$ cat src/rtl/mem_port_arbiter.sv
// Arbitrates one single-ported synchronous RAM between instruction fetch (I) and load/store (D).
// Optional statistics counters are enabled with the ARB_STATS_EN macro.
module mem_port_arbiter #(
  parameter int AWIDTH   = 12,
  parameter int DWIDTH   = 32,
  parameter int READ_LAT = 1,
  parameter int MAX_WAIT = 3
) (
  input  logic              clk,
  input  logic              rst,
  input  logic              i_req,
  input  logic [AWIDTH-1:0] i_addr,
  output logic              i_gnt,
  output logic              i_rvalid,
  output logic [DWIDTH-1:0] i_rdata,
  input  logic              d_req,
  input  logic [AWIDTH-1:0] d_addr,
  input  logic [3:0]        d_we,
  input  logic [DWIDTH-1:0] d_wdata,
  output logic              d_gnt,
  output logic              d_rvalid,
  output logic [DWIDTH-1:0] d_rdata,
`ifdef ARB_STATS_EN
  output logic [31:0]       conflict_cnt,
  output logic [15:0]       starve_force_cnt,
`endif
  output logic              mem_en,
  output logic [3:0]        mem_we,
  output logic [AWIDTH-1:0] mem_addr,
  output logic [DWIDTH-1:0] mem_din,
  input  logic [DWIDTH-1:0] mem_dout
);

  typedef enum logic [1:0] {
    OWN_NONE = 2'd0,
    OWN_I    = 2'd1,
    OWN_D    = 2'd2
  } owner_t;

  localparam logic [3:0] MAX_W = 4'(MAX_WAIT);

  logic [3:0] starve_cnt;
  owner_t     own_pipe [READ_LAT];
  owner_t     own_next;
  logic       force_i;

  always_comb begin
    force_i  = 1'b0;
    i_gnt    = 1'b0;
    d_gnt    = 1'b0;
    mem_en   = 1'b0;
    mem_we   = 4'h0;
    mem_addr = d_addr;
    mem_din  = '0;
    own_next = OWN_NONE;
    if (!rst) begin
      force_i = i_req && d_req && (starve_cnt == MAX_W);
      i_gnt   = i_req && (!d_req || force_i);
      d_gnt   = d_req && !i_gnt;
    end
    if (i_gnt) begin
      mem_en   = 1'b1;
      mem_addr = i_addr;
      own_next = OWN_I;
    end else if (d_gnt) begin
      mem_en   = 1'b1;
      mem_we   = d_we;
      mem_din  = d_wdata;
      own_next = (d_we == 4'h0) ? OWN_D : OWN_NONE;
    end
  end

  always_ff @(posedge clk or posedge rst) begin
    if (rst) begin
      starve_cnt <= 4'd0;
    end else if (!i_req || i_gnt) begin
      starve_cnt <= 4'd0;
    end else if (starve_cnt < MAX_W) begin
      starve_cnt <= starve_cnt + 4'd1;
    end
  end

  // Ownership travels alongside the read so returned data lands on the right port.
  always_ff @(posedge clk or posedge rst) begin
    if (rst) begin
      for (int k = 0; k < READ_LAT; k++) own_pipe[k] <= OWN_NONE;
    end else begin
      own_pipe[0] <= own_next;
      for (int k = 1; k < READ_LAT; k++) own_pipe[k] <= own_pipe[k-1];
    end
  end

  assign i_rvalid = (own_pipe[READ_LAT-1] == OWN_I);
  assign d_rvalid = (own_pipe[READ_LAT-1] == OWN_D);
  assign i_rdata  = mem_dout;
  assign d_rdata  = mem_dout;

`ifdef ARB_STATS_EN
  always_ff @(posedge clk or posedge rst) begin
    if (rst) begin
      conflict_cnt     <= '0;
      starve_force_cnt <= '0;
    end else begin
      if (i_req && d_req) conflict_cnt <= conflict_cnt + 32'd1;
      if (force_i) starve_force_cnt <= starve_force_cnt + 16'd1;
    end
  end
`endif

endmodule

$ cat config.mk
export PLATFORM = ihp-sg13g2
export DESIGN_NAME = mem_port_arbiter
export DESIGN_NICKNAME = d
export VERILOG_FILES = /design/src/rtl/mem_port_arbiter.sv
export SDC_FILE = /design/constraint.sdc
export NUM_CORES = 1
export LEC_CHECK = 0
export BUFFER_PORTS_ARGS = -buffer_cell sg13g2_buf_4
export CORE_UTILIZATION = 36
export DETAILED_ROUTE_END_ITERATION = 10
export PLACE_DENSITY = 0.83
export SYNTH_ARGS = -nofsm -noshare
export SYNTH_HDL_FRONTEND = slang
export SYNTH_SLANG_ARGS = --single-unit
$ cat constraint.sdc
create_clock -name clk -period 0.9 [get_ports clk]
set_input_delay 0.045 -clock clk [delete_from_list [all_inputs] [get_ports clk]]
set_output_delay 0.045 -clock clk [all_outputs]
set_load 0.005 [all_outputs]
## After elaboration in Yosys (flattened, before gate mapping)

Index checks and enable logic that the tools add are counted.

| storage, ports and cells | value |
|---|---|
| bits of input ports | 96 |
| flip-flop bits (word level) | 6 |
| logic and storage cells | 32 |

| cells by class | value |
|---|---|
| eq/ne operators | 3 |
| reduce and logical (&&, ||, !) cells | 11 |
| muxes and demuxes | 14 |
| magnitude comparators | 1 |
| add/sub/neg operators | 1 |

Operator list:

| operator | number |
|---|---|
| 32-bit two-way mux | 2 |
| 4-bit two-way mux | 4 |
| 12-bit two-way mux | 1 |
| 2-bit two-way mux | 3 |
| 4-bit by 1-bit adder with 4-bit output (second input constant) | 1 |
| 4-bit by 2-bit equality test with 1-bit output (second input constant) | 1 |
| 1-bit logical AND | 4 |
| 4-bit logical NOT | 1 |
| 4-bit by 2-bit < comparator with 1-bit output (second input constant) | 1 |
| 1-bit two-way mux | 4 |
| 1-bit logical NOT | 3 |
| 2-bit by 1-bit equality test with 1-bit output (second input constant) | 1 |
| 2-bit equality test (second input constant) | 1 |
| 1-bit logical OR | 2 |
| 2-bit nonzero test | 1 |

## Depth between registers and ports, before layout

Gate-level depths: netlist of run 1.

| logic depth | value |
|---|---|
| word-level depth | 9 |
| gate-level depth with buffers | 6 |
| depth with buffers taken out | 3 |

## Worst setup path before layout of run 1

OpenSTA, ideal clock, no wires.

| path | value |
|---|---|
| path kind | register to register |
| start point | reg starve_cnt[3] |
| end point | reg own_pipe[0] (netlist bit) |
| arrival | 716 ps |
| setup slack | 50 ps |
| data required time | 766 ps |
| clock period less this slack | 850 ps |
| stages on the path, launching flop included | 6 |
| path through | dfrbpq_1 > or2_1 > buf_2 > buf_2 > o21ai_1 > nor2b_1 |

| between the ends | value |
|---|---|
| elaborated cells between the ends (all ways) | 10 |
| classes of those cells | eq/ne (1); mux (4); reduce/logical (5) |

RTL lines:

| what | RTL line | RTL |
|---|---|---|
| start: declaration | 42 | `logic [3:0] starve_cnt;` |
| start signal: assignment | 79 | `starve_cnt <= starve_cnt + 4'd1;` |
| 4-bit by 2-bit equality test with 1-bit output | 57 | `force_i = i_req && d_req && (starve_cnt == MAX_W);` |
| 1-bit logical AND | 57 |  |
| 1-bit logical OR | 58 | `i_gnt = i_req && (!d_req \|\| force_i);` |
| 1-bit logical AND | 58 |  |
| 1-bit two-way mux | 56 | `if (!rst) begin` |
| via i_gnt | 13 | `output logic i_gnt,` |
| 2-bit two-way mux | 61 | `if (i_gnt) begin` |
| end: declaration | 43 | `owner_t own_pipe [READ_LAT];` |

The timed path passes the listed nets, and every way through them passes these cells.
A chain may end at the register's enable or synchronous reset.

## Worst setup path in the final report of run 1

| path | value |
|---|---|
| start point | reg starve_cnt[3] |
| end point | out mem_addr[1] |

| between the ends | value |
|---|---|
| longest elaborated chain between the ends | 6 |

RTL lines:

| what | RTL line | RTL |
|---|---|---|
| 4-bit by 2-bit equality test with 1-bit output | 57 |  |
| 1-bit logical AND | 57 |  |
| 1-bit logical OR | 58 |  |
| 1-bit logical AND | 58 |  |
| 1-bit two-way mux | 56 |  |
| 12-bit two-way mux | 61 |  |
| end: declaration | 29 | `output logic [AWIDTH-1:0] mem_addr,` |

Every way passes these cells.

==> results of run 1 <==
==> per-stage QoR <==
stage	hold WS (ps)	setup TNS (ps)	cell area (sq um)	power [W]
floorplan	143	0	2660	0.000630
global placement	90.0	0	4020	0.000909
detailed placement	90.0	-13.4	4020	0.000919
CTS	90.0	-5300	4720	0.00117
global route	90.1	-8730	4770	0.00124
finish	90.0	-6140	4770	0.00118
==> cell usage in the layout (no fill, tap or decap), drive strengths merged, types with 2 or more instances in the layout <==
cell type | netlist | final
and2 | 12 | 12
or4 | 12 | 12
nand2 | 4 | 4
nand4 | 13 | 13
o21ai | 25 | 25
dfrbpq | 6 | 6
and3 | 3 | 3
nor4 | 38 | 38
nor2b | 3 | 3
nand3 | 12 | 12
inv | 52 | 52
nor3 | 2 | 2
buf | 89 | 170
nor2 | 3 | 3
==> area by class of cell <==
cell class              instances  share of cell area, %
multi-input cells             131                   37.0
inverters                      52                   5.98
clock buffers                   3                  0.914
repair buffers                167                   49.9
flip-flops and latches          6                   6.17
==> state kept, by name, indices dropped and copies added (netlist names) <==
register,count
starve_cnt,4
own_pipe,2
==> cell families after synthesis <==
family	count (synthesis)	share of synthesized area (%)
flip-flops	6	11.1
AND/OR/NAND/NOR	104	41.7
buffers and inverters	141	37.8
AO/OA/AOI/OAI	27	9.43
==> power groups by stage <==
stage / clock [W] / combinational [W] / sequential, W
floorplan: 0 / 0.000253 / 0.000377
global placement: 0 / 0.000533 / 0.000376
detailed placement: 0 / 0.000543 / 0.000376
CTS: 0.000188 / 0.000605 / 0.000374
global route: 0.000201 / 0.000666 / 0.000374
finish: 0.000187 / 0.000616 / 0.000374
==> repair_timing <==
item,CTS,global route
setup endpoints to repair,49,53
pin swaps,3,8
gates resized for setup,60,6
setup buffers,4,3
==> critical path, stage by stage (launching register included) <==
cell and delay [ps]:
dfrbpq_1 180, or2_2 170, buf_8 100, buf_16 70, or4_1 200, nand4_1 60, buf_4 100
==> metal layers <==
| metal | vias to the layer above | GRT usage, % |
|---|---|---|
| Metal1 | 1047 | - |
| Metal2 | 972 | 25.5 |
| Metal3 | 70 | 11.9 |
| Metal4 | 0 | 0.785 |
| Metal5 | - | 0 |
==> cells in the mapped netlist <==
library cell,count
nor2b_1,3
and3_1,3
nand4_1,13
or2_1,1
a221oi_1,1
nand3_1,12
inv_2,1
and2_1,12
buf_2,10
nor3_2,1
o21ai_1,25
dfrbpq_1,6
buf_4,1
buf_1,75
or4_1,12
nor2_1,3
buf_8,3
inv_1,51
nand2_1,4
nor3_1,1
a21oi_1,1
nor4_1,38
nand2b_1,1
==> worst max path at each step <==
stage | endpoint | start | depth (start not counted)
after floorplan | own_pipe[0] | starve_cnt[3] | 5
after global placement | mem_addr[2] | starve_cnt[1] | 6
after detailed placement | mem_addr[2] | starve_cnt[1] | 6
after CTS | mem_addr[1] | starve_cnt[2] | 6
after global routing | mem_addr[3] | starve_cnt[3] | 6
final | mem_addr[1] | starve_cnt[3] | 6
==> impl_metrics.tcl, run 1 <==
set metrics [dict create \
    status "finished, violations left" \
    violations "setup timing" \
    r2r-start "starve_cnt[3]" \
    worstSetupPathType "register to primary output" \
    fin_crit_sh_pct 121 \
    synth_nets 374 \
    max_freq_mhz 918 \
    ys_seq_area_share_pct 11.1 \
    comb_power_share_pct 52.3 \
    clock_latency_ps 160 \
    setup_viol 50 \
    final_hold_viol_count 0 \
    dr.max_layer_used "Metal4" \
    ys_warn_count 1 \
    synth.distinct_cells 23 \
    cts.sinks 6 \
    cp.required_ps 850 \
    postSynthCellCount 278 \
    start_util_pct 37.4 \
    swShare_pct 27.9 \
    finish.net_count 457 \
    ios 213 \
    cts_buffers 3 \
    fp-row-count 22 \
    rsz0062_at_grt "yes" \
    synth_top_cells_by_area "buf_1 20%, nor4_1 16%, dfrbpq_1 11%" \
    wl_metal2_um 6000 \
    finish.utilization_pct 67.1 \
    leakage_nw 195 \
    synthToLayoutAreaGrowth_pct 79.4 \
    hpwlAfterDp_um 7550 \
    dp_slack_ps -10.2 \
    root_buffer "buf_4" \
    cp-start-kind "register" \
    synth.top_cell.area_share_pct 20.5 \
    firstDrtPassIters 4 \
    drcViolationCount 0 \
    relSlewSlack_pct 90.3 \
    hold_buffers 0 \
    seqCellArea_sq_um 294 \
    synth_seq_cells 6 \
    worstSetupEndpointType "primary output" \
    die-area_sq_mm 0.0146 \
    htreeDepth 1 \
    hp-start "mem_dout[11]" \
    cp.arrival_ps 1040 \
    clk_pin_slew_ps 30 \
    holdPathEnd "d_rdata[11]" \
    pwr_density_cell_mw_per_mm2 247 \
    tightest_slew_ps 242 \
    fin_cells 359 \
    clock_skew_ps 2.53 \
    metal3_length_um 3430 \
    final_antenna_net_count 0 \
    cts_tree "done" \
    fp.dieW_um 121 \
    vias 2089 \
    wl_metal4_um 299 \
    hp-class "primary input to primary output" \
    setup_ws_ps -189 \
    cp_max_fo 8 \
    drv_cap 0 \
    tap_cells 0 \
    vdd_drop_max_mv 4.29 \
    reg2reg_slack_ps 30 \
    drt_iter0_drc 127 \
    viasPerCell 5.82 \
    coreArea_sq_mm 0.00711 \
    grt_max_degree 9 \
    place_inst 350 \
    drv_fanout 0 \
    grtUsageTotal_pct 9.11 \
    grt_pass1_wl_um 14900 \
    fillers 351 \
    power_switching_w 0.000328 \
    detail_route.wirelength_um 9730 \
    port_buffers 116 \
    netlist_area_sq_mm 0.00266 \
    grt_pass1_vias 2124 \
    period_needed_ps 1090 \
    syn_avg_cell_area_sq_um 9.55 \
    grt-ovfl-total 0 \
    r2r-end "starve_cnt[1]" \
    place.gp.congestion 0.559 \
    cts.path.max_buffers 2 \
    layout-drive-gt1-share_pct 49.6 \
    seqPwrFrac_pct 31.7 \
    die_y_um 121 \
    holdPathStages 0 \
    p_clk_share_pct 15.9 \
    p_int_w 0.000848 \
    routedWlPerCell_um 27.1 \
    multi_input_area_sq_mm 0.00177 \
    synth_top_cell_by_area "buf_1" \
    drv_slew 0 \
    rr_worst_depth 5 \
    antenna_found_initial 0 \
    num_antenna_cells 0 \
]
Power figures use the tool's default switching activity.
==> inputs of run 2 (changes only) <==
--- a/config.mk
+++ b/config.mk
@@ -7,4 +7,5 @@
 export LEC_CHECK = 0
 export BUFFER_PORTS_ARGS = -buffer_cell sg13g2_buf_4
+export CAP_MARGIN = 20
 export CORE_UTILIZATION = 36
 export DETAILED_ROUTE_END_ITERATION = 10
==> constraint.sdc (replaced) <==
create_clock -name clk -period 0.9 [get_ports clk]
set_input_delay 0.045 -clock clk [delete_from_list [all_inputs] [get_ports clk]]
set_output_delay 0.045 -clock clk [all_outputs]
set_load 0.1 [all_outputs]
==> impl_metrics.tcl, run 2 (same netlist as run 1, synthesis figures left out) <==
set metrics [dict create \
    status "finished, violations left" \
    violations "setup timing" \
    period_needed_ps 1190 \
    cp.arrival_ps 1140 \
    die-area_sq_mm 0.0146 \
    worstSetupPathType "register to primary output" \
    setup_viol 51 \
    num_antenna_cells 0 \
    die_y_um 121 \
    tap_cells 0 \
    drt_iter0_drc 191 \
    largest_reg_flops 4 \
    rr_worst_depth 7 \
    detail_route.wirelength_um 11600 \
    largest_register "starve_cnt" \
    clock_latency_ps 160 \
    fp-row-count 22 \
    port_buffers 116 \
    firstDrtPassIters 4 \
    routedWlPerCell_um 30.1 \
    grt-ovfl-total 0 \
    setup_ws_ps -289 \
    swShare_pct 44.4 \
    cp.required_ps 850 \
    cts.sinks 6 \
    grt_pass1_vias 2286 \
    ios 213 \
    hp-class "primary input to primary output" \
    stdcell_area_sq_mm 0.00538 \
    drv_fanout 0 \
    pwr_density_cell_mw_per_mm2 329 \
    tightest_slew_ps 241 \
    drv_cap 0 \
    htreeDepth 1 \
    rsz0062_at_grt "yes" \
    grt_max_degree 9 \
    clock_skew_ps 0.567 \
    place.gp.congestion 0.551 \
    comb_power_share_pct 68.2 \
    grtUsageTotal_pct 10.7 \
    start_util_pct 37.4 \
    max_freq_mhz 841 \
    drcViolationCount 0 \
    drv_slew 0 \
    wl_metal4_um 743 \
    cts.path.max_buffers 2 \
    vdd_drop_max_mv 4.23 \
    cp-start-kind "register" \
    cts_buffers 3 \
    vias 2258 \
    reg_top3 "starve_cnt (4), own_pipe (2)" \
    place_inst 363 \
    seqPwrFrac_pct 21.2 \
    holdPathStages 0 \
    p_clk_share_pct 10.7 \
    clk_pin_slew_ps 30 \
    fin_cells 384 \
    synthToLayoutAreaGrowth_pct 102 \
    fillers 289 \
    final_cell_mix "77 x buf_4, 60 x buf_8, 51 x inv_1" \
    layout-drive-gt1-share_pct 50.5 \
    viasPerCell 5.88 \
    power_switching_w 0.000785 \
    root_buffer "buf_4" \
    finalSetupTns_ps -11060 \
    fp.dieW_um 121 \
    relSlewSlack_pct 90.4 \
    wl_metal2_um 6970 \
    reg2reg_slack_ps -100 \
    dpl-instance-area_sq_mm 0.00458 \
    finish.net_count 482 \
    final_common_cell "buf_4" \
    worstSetupEndpointType "primary output" \
    metal3_length_um 3850 \
    final_hold_viol_count 0 \
    leakage_nw 182 \
    cp_max_fo 8 \
    antenna_found_initial 0 \
    grt_pass1_wl_um 17200 \
    final_antenna_net_count 0 \
    hpwlAfterDp_um 8360 \
    multi_input_area_sq_mm 0.00179 \
    cts_tree "done" \
    seqCellArea_sq_um 296 \
    p_int_w 0.000984 \
    fin_crit_sh_pct 132 \
    coreArea_sq_mm 0.00711 \
]
==> run 2: cell count changes in the layout (fill, tap and decap cells not counted), sizes merged <==
cell,previous run,this run
buf,170,195
==> run 2: area by class of cell <==
class | instances | share of cell area (%)
inverter | 52 | 5.30
timing repair buffer | 192 | 55.2
sequential | 6 | 5.50
multi-input combinational | 131 | 33.2
clock buffer | 3 | 0.810
==> run 2: stage by stage <==
step	util, %	total power, W	hold slack [ps]	setup WS (ps)
finish	75.7	0.00177	90.1	-289
floorplan	-	0.00158	180	-542
global route	75.7	0.00183	90.9	-343
global placement	64.5	0.00140	90.5	-57.6
detailed placement	64.5	0.00142	90.5	-119
CTS	74.4	0.00175	90.5	-240
==> run 2: path summary, 6_finish.rpt <==
check,from,end
hold / removal,mem_dout[29],i_rdata[29]
max in group asynchronous,rst,starve_cnt[0]
setup reg to reg,starve_cnt[2],starve_cnt[1]
hold reg to reg,starve_cnt[0],starve_cnt[1]
setup / recovery,starve_cnt[2],mem_din[4]
min in group asynchronous,rst,starve_cnt[2]
==> run 2: power groups by stage <==
stage	Combinational (W)	Clock, W	Sequential [W]
after global placement	0.00102	0	0.000377
after floorplan	0.00120	0	0.000378
after CTS	0.00118	0.000190	0.000374
after detailed placement	0.00104	0	0.000377
final	0.00121	0.000189	0.000375
after global routing	0.00125	0.000205	0.000375
==> run 2: worst max-delay path: stages, from the launching register on <==
cell and delay (ps):
dfrbpq_1 190, or2_2 120, nor3_2 40, buf_2 100
buf_8 100, buf_8 80, nor4_2 190, buf_8 170
==> run 2: timing repair <==
item                                    4_1_cts  5_1_grt
gates resized for setup                      63       12
endpoints found under the setup margin       53       53
setup buffers                                10       12
pin swaps                                    18       13
hold buffers                                  0        0
==> run 2: routing by layer <==
layer	track usage (%)	vias up	part of all wire [%]
Metal1	-	1092	-
Metal2	31.9	1033	60
Metal5	0	-	0
Metal3	12.9	133	33
Metal4	0.589	0	6.4
